**src/rtl/uart_pkg.sv**
```systemverilog
// rtl/uart_pkg.sv - shared constants, state encodings and baud divisor helper for param_uart
package uart_pkg;

    // Parity modes
    localparam int PAR_NONE = 0;
    localparam int PAR_ODD  = 1;
    localparam int PAR_EVEN = 2;

    typedef enum logic [2:0] {
        RX_IDLE,
        RX_START,
        RX_DATA,
        RX_PARITY,
        RX_STOP
    } rx_state_e;

    typedef enum logic [2:0] {
        TX_IDLE,
        TX_START,
        TX_DATA,
        TX_PARITY,
        TX_STOP
    } tx_state_e;

    // Clocks per bit, rounded to the nearest integer.
    function automatic int calc_bit_clks(input int clk_freq, input int baud);
        return (clk_freq + baud / 2) / baud;
    endfunction

endpackage

```
**src/rtl/uart_rx_core.sv**
```systemverilog
// rtl/uart_rx_core.sv - UART receiver: synchroniser, 3-sample majority vote, RX FSM, error flags
//
// Ports:
//   clk_i        system clock
//   rst_ni       asynchronous active-low reset
//   rx_i         raw serial input (asynchronous)
//   rx_ack_i     consumer has taken rx_byte_o
//   rx_byte_o    last received data word
//   ready_o      rx_byte_o valid, held until rx_ack_i
//   frame_err_o  stop bit sampled low in the last frame
//   parity_err_o parity mismatch in the last frame
//   overrun_o    one-cycle pulse: frame completed while ready_o was still high
module uart_rx_core
    import uart_pkg::*;
#(
    parameter int BIT_CLKS  = 35,
    parameter int DATA_BITS = 8,
    parameter int PARITY    = 0
) (
    input  logic                 clk_i,
    input  logic                 rst_ni,
    input  logic                 rx_i,
    input  logic                 rx_ack_i,
    output logic [DATA_BITS-1:0] rx_byte_o,
    output logic                 ready_o,
    output logic                 frame_err_o,
    output logic                 parity_err_o,
    output logic                 overrun_o
);

    localparam int CW = $clog2(BIT_CLKS);
    localparam int IW = $clog2(DATA_BITS + 1);
    localparam int M  = BIT_CLKS / 2;

    localparam logic [CW-1:0] CNT_LAST = CW'(BIT_CLKS - 1);
    localparam logic [CW-1:0] CNT_S0   = CW'(M - 1);
    localparam logic [CW-1:0] CNT_S1   = CW'(M);
    localparam logic [CW-1:0] CNT_S2   = CW'(M + 1);
    localparam logic [IW-1:0] IDX_LAST = IW'(DATA_BITS - 1);

    logic                 sync1_q, sync2_q;
    rx_state_e            state_q;
    logic [CW-1:0]        cnt_q, cnt_d;
    logic [IW-1:0]        idx_q;
    logic [1:0]           samp_q;
    logic                 armed_q;
    logic [DATA_BITS-1:0] shift_q;
    logic                 par_q;
    logic [DATA_BITS-1:0] byte_q;
    logic                 ready_q, ferr_q, perr_q, ovr_q;

    logic rxs, maj, mid, bit_end, par_exp;

    assign rxs     = sync2_q;
    assign cnt_d   = (cnt_q == CNT_LAST) ? '0 : cnt_q + CW'(1);
    // Third vote is the live sample, so the decision is available at M+1.
    assign maj     = (samp_q[0] & samp_q[1]) | (samp_q[0] & rxs) | (samp_q[1] & rxs);
    assign mid     = (cnt_q == CNT_S2);
    assign bit_end = (cnt_q == CNT_LAST);
    assign par_exp = (PARITY == PAR_EVEN) ? ^shift_q : ~^shift_q;

    always_ff @(posedge clk_i or negedge rst_ni) begin
        if (!rst_ni) begin
            sync1_q <= 1'b1;
            sync2_q <= 1'b1;
            state_q <= RX_IDLE;
            cnt_q   <= '0;
            idx_q   <= '0;
            samp_q  <= '0;
            armed_q <= 1'b0;
            shift_q <= '0;
            par_q   <= 1'b0;
            byte_q  <= '0;
            ready_q <= 1'b0;
            ferr_q  <= 1'b0;
            perr_q  <= 1'b0;
            ovr_q   <= 1'b0;
        end else begin
            sync1_q <= rx_i;
            sync2_q <= sync1_q;
            ovr_q   <= 1'b0;
            // Frame completion below overrides this clear.
            if (rx_ack_i) ready_q <= 1'b0;

            if (state_q != RX_IDLE) begin
                cnt_q <= cnt_d;
                if (cnt_q == CNT_S0) samp_q[0] <= rxs;
                if (cnt_q == CNT_S1) samp_q[1] <= rxs;
            end

            case (state_q)
                RX_IDLE: begin
                    cnt_q <= '0;
                    idx_q <= '0;
                    // Only a high-to-low transition starts a frame; a held-low
                    // line (break) leaves the receiver disarmed.
                    if (rxs) begin
                        armed_q <= 1'b1;
                    end else if (armed_q) begin
                        armed_q <= 1'b0;
                        state_q <= RX_START;
                    end
                end
                RX_START: begin
                    if (mid && maj)   state_q <= RX_IDLE;
                    else if (bit_end) state_q <= RX_DATA;
                end
                RX_DATA: begin
                    if (mid) shift_q <= {maj, shift_q[DATA_BITS-1:1]};
                    if (bit_end) begin
                        if (idx_q == IDX_LAST) begin
                            idx_q   <= '0;
                            state_q <= (PARITY != PAR_NONE) ? RX_PARITY : RX_STOP;
                        end else begin
                            idx_q <= idx_q + IW'(1);
                        end
                    end
                end
                RX_PARITY: begin
                    if (mid)     par_q   <= maj;
                    if (bit_end) state_q <= RX_STOP;
                end
                RX_STOP: begin
                    // Finish at mid-stop so a following start edge is not missed.
                    if (mid) begin
                        byte_q  <= shift_q;
                        ferr_q  <= ~maj;
                        perr_q  <= (PARITY == PAR_NONE) ? 1'b0 : (par_q != par_exp);
                        ready_q <= 1'b1;
                        ovr_q   <= ready_q & ~rx_ack_i;
                        state_q <= RX_IDLE;
                    end
                end
                default: state_q <= RX_IDLE;
            endcase
        end
    end

    assign rx_byte_o    = byte_q;
    assign ready_o      = ready_q;
    assign frame_err_o  = ferr_q;
    assign parity_err_o = perr_q;
    assign overrun_o    = ovr_q;

endmodule

```
**src/rtl/param_uart.sv**
```systemverilog
// rtl/param_uart.sv - parametrised full-duplex UART top with inline transmitter
//
// Ports:
//   clk        system clock
//   rst        asynchronous active-low reset
//   rx         serial input (asynchronous)
//   tx         serial output, idles high, registered
//   tx_send    word to transmit
//   tx_ready   transmit request strobe (ignored while tx_busy)
//   tx_busy    transmitter occupied
//   rx_byte    last received word
//   ready      rx_byte valid, held until rx_ack
//   rx_ack     consumer has taken rx_byte
//   frame_err  stop bit low in last frame
//   parity_err parity mismatch in last frame
//   overrun    one-cycle pulse on completion while ready still high
module param_uart
    import uart_pkg::*;
#(
    parameter int CLK_FREQ  = 32000000,
    parameter int BAUD      = 921600,
    parameter int DATA_BITS = 8,
    parameter int PARITY    = 0,
    parameter int STOP_BITS = 1
) (
    input  logic                 clk,
    input  logic                 rst,
    input  logic                 rx,
    output logic                 tx,
    input  logic [DATA_BITS-1:0] tx_send,
    input  logic                 tx_ready,
    output logic                 tx_busy,
    output logic [DATA_BITS-1:0] rx_byte,
    output logic                 ready,
    input  logic                 rx_ack,
    output logic                 frame_err,
    output logic                 parity_err,
    output logic                 overrun
);

    localparam int BIT_CLKS = calc_bit_clks(CLK_FREQ, BAUD);
    localparam int CW       = $clog2(BIT_CLKS);
    localparam int IW       = $clog2(DATA_BITS + 1);

    localparam logic [CW-1:0] CNT_LAST  = CW'(BIT_CLKS - 1);
    localparam logic [IW-1:0] IDX_LAST  = IW'(DATA_BITS - 1);
    localparam logic [IW-1:0] STOP_LAST = IW'(STOP_BITS - 1);

    uart_rx_core #(
        .BIT_CLKS (BIT_CLKS),
        .DATA_BITS(DATA_BITS),
        .PARITY   (PARITY)
    ) u_rx (
        .clk_i       (clk),
        .rst_ni      (rst),
        .rx_i        (rx),
        .rx_ack_i    (rx_ack),
        .rx_byte_o   (rx_byte),
        .ready_o     (ready),
        .frame_err_o (frame_err),
        .parity_err_o(parity_err),
        .overrun_o   (overrun)
    );

    tx_state_e            tx_state_q;
    logic [CW-1:0]        tx_cnt_q, tx_cnt_d;
    logic [IW-1:0]        tx_idx_q;
    logic [DATA_BITS-1:0] tx_shift_q;
    logic                 tx_par_q;
    logic                 tx_q;
    logic                 busy_q;
    logic                 tx_end;

    assign tx_cnt_d = (tx_cnt_q == CNT_LAST) ? '0 : tx_cnt_q + CW'(1);
    assign tx_end   = (tx_cnt_q == CNT_LAST);

    always_ff @(posedge clk or negedge rst) begin
        if (!rst) begin
            tx_state_q <= TX_IDLE;
            tx_cnt_q   <= '0;
            tx_idx_q   <= '0;
            tx_shift_q <= '0;
            tx_par_q   <= 1'b0;
            tx_q       <= 1'b1;
            busy_q     <= 1'b0;
        end else begin
            case (tx_state_q)
                TX_IDLE: begin
                    tx_cnt_q <= '0;
                    tx_idx_q <= '0;
                    if (tx_ready) begin
                        tx_shift_q <= tx_send;
                        tx_par_q   <= (PARITY == PAR_EVEN) ? ^tx_send : ~^tx_send;
                        tx_q       <= 1'b0;
                        busy_q     <= 1'b1;
                        tx_state_q <= TX_START;
                    end
                end
                TX_START: begin
                    tx_cnt_q <= tx_cnt_d;
                    if (tx_end) begin
                        tx_q       <= tx_shift_q[0];
                        tx_state_q <= TX_DATA;
                    end
                end
                TX_DATA: begin
                    tx_cnt_q <= tx_cnt_d;
                    if (tx_end) begin
                        if (tx_idx_q == IDX_LAST) begin
                            tx_idx_q <= '0;
                            if (PARITY != PAR_NONE) begin
                                tx_q       <= tx_par_q;
                                tx_state_q <= TX_PARITY;
                            end else begin
                                tx_q       <= 1'b1;
                                tx_state_q <= TX_STOP;
                            end
                        end else begin
                            // Bit 0 is always the bit on the line.
                            tx_idx_q   <= tx_idx_q + IW'(1);
                            tx_shift_q <= {1'b0, tx_shift_q[DATA_BITS-1:1]};
                            tx_q       <= tx_shift_q[1];
                        end
                    end
                end
                TX_PARITY: begin
                    tx_cnt_q <= tx_cnt_d;
                    if (tx_end) begin
                        tx_q       <= 1'b1;
                        tx_state_q <= TX_STOP;
                    end
                end
                TX_STOP: begin
                    tx_cnt_q <= tx_cnt_d;
                    if (tx_end) begin
                        if (tx_idx_q == STOP_LAST) begin
                            tx_idx_q   <= '0;
                            busy_q     <= 1'b0;
                            tx_state_q <= TX_IDLE;
                        end else begin
                            tx_idx_q <= tx_idx_q + IW'(1);
                        end
                    end
                end
                default: tx_state_q <= TX_IDLE;
            endcase
        end
    end

    assign tx      = tx_q;
    assign tx_busy = busy_q;

endmodule
```
**config.mk**
```make
export PLATFORM = ihp-sg13g2
export DESIGN_NAME = param_uart
export DESIGN_NICKNAME = d
export VERILOG_FILES = /design/src/rtl/uart_pkg.sv /design/src/rtl/uart_rx_core.sv /design/src/rtl/param_uart.sv
export SDC_FILE = /design/constraint.sdc
export NUM_CORES = 1
export LEC_CHECK = 0
export BUFFER_PORTS_ARGS = -buffer_cell sg13g2_buf_2
export CORE_AREA = 24 24 117 120
export DETAILED_ROUTE_END_ITERATION = 12
export DIE_AREA = 0 0 141 144
export GPL_TIMING_DRIVEN = 0
export PLACE_DENSITY = 0.85
export SLEW_MARGIN = 10
export SYNTH_ARGS = -nofsm -noshare
export SYNTH_HDL_FRONTEND = slang
export SYNTH_SLANG_ARGS = --single-unit
```
**constraint.sdc**
```tcl
create_clock -name clk -period 2.25 [get_ports clk]
set_input_delay 0.3375 -clock clk [delete_from_list [all_inputs] [get_ports clk]]
set_output_delay 0.3375 -clock clk [all_outputs]
set_load 0.1 [all_outputs]
```
==> results of run 1 <==
-- flip-flops by register name, summed over array words and instances, names as in the netlist, 3 cells and up --
name,flops
tx_cnt_q,6
tx_idx_q,4
tx_shift_q,8
tx_state_q,3
u_rx.cnt_q,6
u_rx.idx_q,4
u_rx.rx_byte_o,8
u_rx.shift_q,8
u_rx.state_q,3
-- layer usage --
layer	part of all wire, %	vias to the layer above
Metal1	-	1156
Metal2	53	980
Metal3	45	50
Metal4	2.4	2
Metal5	0.26	-
-- final cells by class --
| class | instances | area (µm²) |
|---|---|---|
| fillers | 367 | 2350 |
| tie cells | 1 | 7.26 |
| clock buffers | 17 | 392 |
| flip-flops and latches | 60 | 2940 |
| inverters | 13 | 70.8 |
| clock inverters | 4 | 21.8 |
| plain buffers | 13 | 125 |
| repair buffers | 46 | 379 |
| multi-input cells | 193 | 2120 |
-- Yosys cell counts, types with 4 or more instances --
cell	count	area (µm²)
inv_1	13	70.8
nor2_1	27	196
buf_2	5	45.4
a21oi_1	23	209
buf_1	5	36.3
nand2b_1	10	90.7
nor3_1	8	72.6
nand2_1	16	116
mux2_1	33	599
nor4_1	7	76.2
nand3b_1	4	50.8
a21o_1	4	50.8
o21ai_1	17	154
nor2b_1	4	36.3
nand3_1	10	90.7
dfrbpq_1	60	2940
and2_1	4	36.3
nand4_1	5	54.4
-- critical path, cell delays in order (launching register included) --
cell	delay, ns
dfrbpq_1	0.17
buf_4	0.09
buf_1	0.14
nand2b_1	0.11
or2_2	0.12
nand2b_2	0.09
buf_2	0.08
buf_1	0.21
mux2_1	0.21
-- layout by cell type, fill, tap and decap left out, drive strengths merged --
cell type  Yosys  routed
a21o           4       4
a21oi         23      23
a221oi         1       1
a22oi          2       2
and2           4       4
and4           1       1
buf           13      76
dfrbpq        60      60
inv           13      17
mux2          33      33
nand2         16      16
nand2b        11      11
nand3         10      10
nand3b         4       4
nand4          5       5
nor2          29      29
nor2b          4       4
nor3           9       9
nor4           8       8
o21ai         17      17
or2            3       3
or4            3       3
tielo          1       1
xnor2          3       3
xor2           3       3
-- power by group --
group | total (mW) | internal (mW) | switching, mW
sequential | 1.58 | 1.54 | 0.0360
combinational | 0.218 | 0.0893 | 0.129
clock | 0.836 | 0.540 | 0.296
-- final timing paths --
check	end	slack, ns	depth (start not counted)
worst min register to register	u_rx.rxs$_DFF_PN1_	0.20	0
worst min-delay path	u_rx.sync1_q$_DFF_PN1_	0.11	2
max in group asynchronous	u_rx.frame_err_o$_DFFE_PN0P_	1.35	4
min in group asynchronous	u_rx.idx_q[3]$_DFFE_PN0P_	0.31	2
worst max register to register	u_rx.rx_byte_o[5]$_DFFE_PN0P_	0.89	8
worst max-delay path	u_rx.rx_byte_o[5]$_DFFE_PN0P_	0.89	8
-- stage by stage --
stage / setup slack (ns) / power, mW / cells / util, %
2_1_floorplan: 1.13 / 1.73 / 280 / -
3_3_place_gp: 0.945 / 1.78 / 305 / 65.3
3_5_place_dp: 0.878 / 1.81 / 326 / 67.1
4_1_cts: 0.865 / 2.64 / 347 / 72.0
5_1_grt: 0.720 / 2.74 / 347 / 72.0
6_report: 0.888 / 2.63 / 347 / 72.0
-- cell families after synthesis --
group	count (synthesis)	synth area share, %
DFF	60	55.9
AOI/OAI and AO/OA	47	8.55
other	1	0.138
xor gates and xnor gates	6	1.66
muxes	33	11.4
buffers and inverters	26	3.73
and+or+nand+nor	107	18.7
==> summary.txt, run 1 <==
Final layout
  • Fin area: 6050 µm²
  • Antenna cells: 0
  • Synth-to-Final Area Change: 15.1%
  • Share of post-route cells with drive strength above 1: 16.1%
  • Nets: 358

Logic synthesis
  • Synth unique cells: 32
  • Seq cells post-synth: 60
  • Syn Area/Cell: 18.8 µm²
  • Area of the mapped netlist: 5260 µm²
  • Synth Warn #: 1
  • Cells after Synth: 280
  • Seq/Total Area, Yosys: 55.9%
  • Top_reg_cell synth: dfrbpq_1
  • Syn_nets: 293

Pwr
  • Leakage: 188 nW
  • Peak VDD IR: 0.00251 V
  • Power Density: 435 nW/µm²

Place
  • Placed inst area: 5640 µm²
  • Global placement routability congestion: 0.507
  • # port buffers: 25
  • DPL Wire Length: 6080 µm

Setup path
  • Critical path arrival: 1.57 ns
  • CP max FO: 8
  • Critical Path Source: u_rx.cnt_q[0]$_DFF_PN0_
  • Worst Path Required: 2.46 ns
  • R2R Path Start: u_rx.cnt_q[0]$_DFF_PN0_
  • Crit start category: flip-flop
  • Type of the worst setup path: flip-flop to flip-flop
  • Worst setup EP type: flip-flop

Floorplanning
  • Die X-Extent: 141 µm
  • Core outline area: 8400 µm²
  • Initial core utilization: 62.6%
  • Core Rows: 24
  • DIE AREA: 20,300 µm²
  • # IOs: 27
  • Die height: 144 µm
  • Tapcell Cnt: 0

Clock tree
  • Num CTS Buffers: 17
  • Clock latency on the worst-skew pair: 0.33 ns
  • CTS tree: built
  • CTS resizes: 0
  • Bufs on Longest Clock Path: 2
  • CTS Sinks: 60
  • Hold_buf cts: 0
  • H-tree depth: 4
  • Clock-pin slew on the worst setup and hold paths: 0.03 ns
  • Post-CTS setup repair buffer count: 0
  • Root Driver: buf_4

Global route
  • Initial antenna violation count: 0
  • Largest net degree at the start of global routing: 17
  • Metal4 Use GR: 0%
  • First-pass GRT wire length: 13,900 µm
  • Grt Metal3 use: 9.37%
  • Number of global-route vias before repair: 2,272
  • Grt ovf: 0
  • Top Usage Layer GRT: Metal2
  • Total track usage: 6.06%
  • Metal2 global-route usage: 15.5%

STA
  • Final hold viol count: 0
  • Fmax: 734 MHz
  • Relative slew margins: 85.9%
  • Final worst path period share: 60.5%
  • Hold Slack: 0.112 ns
  • Max-slew violation count: 0
  • Count of final setup violators: 0
  • Crit path time final: 1.36 ns
  • Worst Tran Pin Value: 0.355 ns
  • Max-fanout violation count: 1
  • RSZ-0062 raised after global routing: no
  • Setup TNS Final: 0 ns
  • Clock Skews: 0.00828 ns

Run status
  • Violated checks: fanout limit
  • Status: finished with violations

Drt
  • Drt total wl: 8180 µm
  • Antenna-violating nets left: 0
  • DR vias: 2,188
  • Metal3 WL: 3660 µm
  • Metal4 WL: 199 µm
  • Initial DRC Count: 176
  • DR pass1 iterations: 4
  • Vias per Instance: 6.31
  • Wire length per cell: 23.6 µm
  • Routed Metal2 length: 4300 µm
  • Drt drc: 0

Worst hold path
  • Worst Min Path Start: rx
  • Hold crit path type: input port to flip-flop

Job
  • MaxCap Viol Count: 0
Note: power is estimated with default switching activity, not from simulation.
==> inputs of run 2 (changes only) <==
- CORE_AREA: 24 24 117 120 -> 24 24 121 124
- DIE_AREA: 0 0 141 144 -> 0 0 145 148
- PLACE_DENSITY: 0.85 -> 0.79
- clock period: 2.25 -> 1.4 ns (I/O delays scaled with it)
==> summary.txt, run 2 (synthesis gave the netlist of run 1 again) <==
Setup path
  • Type of the worst setup path: flip-flop to flip-flop
  • Reg2reg setup slack: 0.12 ns
  • CP max FO: 8
  • Critical path arrival: 1.50 ns
  • Worst setup EP type: flip-flop
  • Crit start category: flip-flop
  • Number of cells on the worst reg-to-reg path: 8
  • Worst Path Required: 1.61 ns

Pwr
  • Gate power share: 8.3%
  • Clk pwr share: 31.7%
  • Flop pwr share: 60.0%
  • Psw: 0.733 mW
  • Leakage: 233 nW
  • Power Density: 692 nW/µm²
  • Internal power: 3.49 mW
  • Peak VDD IR: 0.00583 V
  • Switching part of the total: 17.4%

Floorplanning
  • Die X-Extent: 145 µm
  • Core Rows: 25
  • Tapcell Cnt: 0
  • DIE AREA: 21,500 µm²
  • # IOs: 27
  • Core outline area: 9160 µm²
  • Die height: 148 µm
  • Initial core utilization: 57.4%

Clock tree
  • H-tree depth: 4
  • Num CTS Buffers: 17
  • CTS Sinks: 60
  • Root Driver: buf_4
  • CTS tree: built
  • Clock-pin slew on the worst setup and hold paths: 0.03 ns
  • Bufs on Longest Clock Path: 2
  • Clock latency on the worst-skew pair: 0.33 ns

STA
  • Final worst path period share: 91.5%
  • Max-fanout violation count: 1
  • Setup TNS Final: 0 ns
  • Count of final setup violators: 0
  • Crit path time final: 1.28 ns
  • Final hold viol count: 0
  • Clock Skews: 0.00605 ns
  • Worst Tran Pin Value: 0.364 ns
  • Relative slew margins: 85.5%
  • RSZ-0062 raised after global routing: no
  • Max-slew violation count: 0
  • Fmax: 780 MHz
  • Final worst slack: 0.118 ns

Global route
  • First-pass GRT wire length: 13,600 µm
  • Grt ovf: 0
  • Largest net degree at the start of global routing: 17
  • Initial antenna violation count: 0
  • Total track usage: 5.53%
  • Number of global-route vias before repair: 2,292

Place
  • Post-Place Cells: 325
  • Worst slack, placed: 0.0460 ns
  • DPL Wire Length: 6030 µm
  • Global placement routability congestion: 0.503
  • # port buffers: 25

Drt
  • Drt total wl: 8090 µm
  • Wire length per cell: 23.3 µm
  • Vias per Instance: 6.26
  • DR vias: 2,179
  • Drt drc: 0
  • Initial DRC Count: 129
  • Antenna-violating nets left: 0
  • DR pass1 iterations: 4

Run status
  • Violated checks: fanout limit
  • Status: finished with violations

Final layout
  • Cell Count, Final, Fillers Out: 348
  • Most common cell after layout, fill and taps aside: dfrbpq_1
  • Antenna cells: 0
  • Most frequent cells in the layout: 60 x dfrbpq_1, 33 x buf_2, 33 x mux2_1
  • Nets: 359
  • Synth-to-Final Area Change: 16.0%
  • Share of post-route cells with drive strength above 1: 17.8%
  • Fillers: 429
  • Final core utilization: 66.6%

Worst hold path
  • Worst hold stages: 3
  • Hold crit path type: input port to flip-flop

Job
  • MaxCap Viol Count: 0
==> run 2: cell types whose count changed in the layout (fill, tap and decap cells not counted), sizes merged <==
| cell | before | now |
|---|---|---|
| dlygate4sd3 | 0 | 1 |
==> run 2: final timing paths <==
path	startpoint	to
min	rx_ack	u_rx.overrun_o$_DFF_PN0_
min in group asynchronous	rst	u_rx.rxs$_DFF_PN1_
max	u_rx.cnt_q[0]$_DFF_PN0_	u_rx.rx_byte_o[2]$_DFFE_PN0P_
min reg2reg	u_rx.sync1_q$_DFF_PN1_	u_rx.rxs$_DFF_PN1_
max in group asynchronous	rst	u_rx.frame_err_o$_DFFE_PN0P_
max reg2reg	u_rx.cnt_q[0]$_DFF_PN0_	u_rx.rx_byte_o[2]$_DFFE_PN0P_
==> run 2: stage by stage <==
stage	total power [mW]	area, µm²	hold slack [ns]
CTS	4.25	6060	0.0741
global placement	2.86	5490	0.184
detailed placement	2.90	5630	0.186
floorplan	2.78	5260	0.184
finish	4.22	6100	0.0814
global route	4.38	6100	0.0608
==> run 2: layer usage <==
| layer | vias up | GRT usage, % | wire, µm |
|---|---|---|---|
| Metal2 | 997 | 13.7 | 4270 |
| Metal5 | - | 0 | 0 |
| Metal3 | 24 | 8.97 | 3750 |
| Metal4 | 0 | 0.0216 | 77 |
| Metal1 | 1158 | - | - |
==> run 2: layout make-up <==
cell class | instances | area, µm² | area share (%)
tie cells | 1 | 7.26 | 0.119
inverters | 13 | 70.8 | 1.16
flip-flops and latches | 60 | 2940 | 48.2
clock inverters | 4 | 21.8 | 0.357
multi-input cells | 193 | 2130 | 34.9
plain buffers | 13 | 125 | 2.05
repair buffers | 47 | 417 | 6.84
clock buffers | 17 | 392 | 6.42
==> run 2: worst max-delay path, stage by stage (launching register included) <==
cell      delay [ns]
dfrbpq_1        0.17
buf_4           0.07
buf_1           0.12
nand2b_1        0.12
or2_2           0.18
nand2b_2        0.11
buf_2           0.09
buf_2           0.14
mux2_1          0.15
==> run 2: power groups by stage <==
stage	Sequential, mW	Clock, mW	Combinational [mW]
floorplan	2.55	0	0.231
global placement	2.56	0	0.295
detailed placement	2.56	0	0.346
CTS	2.53	1.36	0.350
global route	2.54	1.44	0.398
finish	2.53	1.34	0.349
==> run 2: repair_timing <==
item,4_1_cts,5_1_grt
hold buffers,1,0
setup buffers,0,1
gates resized for setup,0,5
endpoints found under the setup margin,0,27
endpoints found under the hold margin,1,0
==> inputs of run 3 (changes only) <==
- CORE_AREA: 24 24 121 124 -> 24 24 117 120
- DIE_AREA: 0 0 145 148 -> 0 0 141 144
- HOLD_SLACK_MARGIN: default -> 0.08
- PLACE_DENSITY: 0.79 -> 0.85
- clock period: 1.4 -> 1.7 ns (I/O delays scaled with it)
==> summary.txt, run 3 (synthesis gave the netlist of run 1 again) <==
Setup path
  • Worst setup EP type: flip-flop
  • Max incr delay on CP: 0.21 ns
  • Crit start category: flip-flop
  • Critical path arrival: 1.57 ns
  • Type of the worst setup path: flip-flop to flip-flop
  • CP most frequent cell: buf_1
  • Worst Path Required: 1.91 ns
  • CP max FO: 8
  • Slowest cell on crit path: buf_1
  • Reg2reg setup slack: 0.34 ns
  • Critical Path, Cell by Cell: buf_4 > buf_1 > nand2b_1 > or2_2 > nand2b_2 > buf_2 > buf_1 > mux2_1

STA
  • Hold Slack: 0.125 ns
  • Count of final setup violators: 0
  • Max-slew violation count: 0
  • Max-fanout violation count: 1
  • Crit path time final: 1.36 ns
  • Worst Tran Pin Value: 0.357 ns
  • Clock Skews: 0.00862 ns
  • Final worst path period share: 80.1%
  • Setup TNS Final: 0 ns
  • RSZ-0062 raised after global routing: no
  • Relative slew margins: 85.8%
  • Final hold viol count: 0
  • Fmax: 734 MHz
  • Final worst slack: 0.338 ns

Drt
  • Initial DRC Count: 192
  • Drt total wl: 8200 µm
  • DR vias: 2,201
  • Drt drc: 0
  • Wire length per cell: 23.6 µm
  • Vias per Instance: 6.32
  • DR pass1 iterations: 4
  • Antenna-violating nets left: 0

Clock tree
  • Hold_buf cts: 1
  • Root Driver: buf_4
  • CTS Sinks: 60
  • Clock-pin slew on the worst setup and hold paths: 0.03 ns
  • Post-CTS setup repair buffer count: 0
  • Num CTS Buffers: 17
  • Bufs on Longest Clock Path: 2
  • H-tree depth: 4
  • Clock latency on the worst-skew pair: 0.33 ns
  • CTS tree: built
  • CTS resizes: 0

Job
  • MaxCap Viol Count: 0

Floorplanning
  • Core outline area: 8400 µm²
  • # IOs: 27
  • Die height: 144 µm
  • Tapcell Cnt: 0
  • Core Rows: 24
  • Initial core utilization: 62.6%
  • Die X-Extent: 141 µm
  • DIE AREA: 20,300 µm²

Place
  • Worst slack, placed: 0.328 ns
  • # port buffers: 25
  • Post-Place Cells: 326
  • Global placement routability congestion: 0.507
  • DPL Wire Length: 6080 µm

Pwr
  • Leakage: 188 nW
  • Power Density: 574 nW/µm²
  • Peak VDD IR: 0.00332 V

Global route
  • Largest net degree at the start of global routing: 17
  • First-pass GRT wire length: 14,000 µm
  • Total track usage: 6.08%
  • Number of global-route vias before repair: 2,277
  • Grt ovf: 0
  • Initial antenna violation count: 0

Final layout
  • Share of post-route cells with drive strength above 1: 16.1%
  • Nets: 359
  • Most common cell after layout, fill and taps aside: dfrbpq_1
  • Most frequent cells in the layout: 60 x dfrbpq_1, 33 x mux2_1, 30 x buf_2
  • Antenna cells: 0
  • Synth-to-Final Area Change: 15.4%
  • Cell Count, Final, Fillers Out: 348

Run status
  • Status: finished with violations
  • Violated checks: fanout limit

Worst hold path
  • Hold crit path type: input port to flip-flop
## run 3: changes by cell type in the layout (fill, tap and decap cells not counted)
cell      delta
buf_8        -1
nand2b_2     -1
nand2b_1     +1
buf_1        +4
nand2_1      +1
nand2_2      -1
buf_2        -3
## run 3: through the flow
| stage | power, mW | cell area (µm²) | util (%) |
|---|---|---|---|
| after floorplan | 2.29 | 5260 | - |
| final | 3.48 | 6070 | 72.2 |
| after global routing | 3.63 | 6070 | 72.2 |
| after CTS | 3.50 | 6070 | 72.2 |
| after detailed placement | 2.39 | 5640 | 67.1 |
| after global placement | 2.35 | 5490 | 65.3 |
## run 3: worst max-delay path: cells and delay by family (launching register included)
| family | cells | cell delay, ns |
|---|---|---|
| buf+inv | 4 | 0.52 |
| flops | 1 | 0.17 |
| mux | 1 | 0.21 |
| simple gates | 3 | 0.32 |
## run 3: cell type report
class,instances,area [µm²]
tie cells,1,7.26
fillers,364,2340
inverters,13,70.8
clock inverters,4,21.8
clock buffers,17,392
plain buffers,13,125
flip-flops and latches,60,2940
repair buffers,47,396
multi-input cells,193,2120
## run 3: power by group
group | internal, mW | total [mW] | switching (mW)
Clock | 0.715 | 1.11 | 0.392
Combinational | 0.119 | 0.291 | 0.171
Sequential | 2.04 | 2.09 | 0.0477
## run 3: worst paths after layout
path	startpoint	endpoint	cells after the start
worst min register to register	u_rx.sync1_q$_DFF_PN1_	u_rx.rxs$_DFF_PN1_	0
max in group asynchronous	rst	u_rx.frame_err_o$_DFFE_PN0P_	4
worst max-delay path	u_rx.cnt_q[0]$_DFF_PN0_	u_rx.rx_byte_o[5]$_DFFE_PN0P_	8
min in group asynchronous	rst	u_rx.idx_q[3]$_DFFE_PN0P_	2
worst max register to register	u_rx.cnt_q[0]$_DFF_PN0_	u_rx.rx_byte_o[5]$_DFFE_PN0P_	8
worst min-delay path	rx_ack	u_rx.overrun_o$_DFF_PN0_	3
## run 3: layer usage
| layer | vias up | track usage (%) | wire, µm |
|---|---|---|---|
| Metal1 | 1158 | - | - |
| Metal5 | - | 0 | 0 |
| Metal2 | 986 | 15.5 | 4290 |
| Metal3 | 57 | 9.37 | 3680 |
| Metal4 | 0 | 0 | 235 |
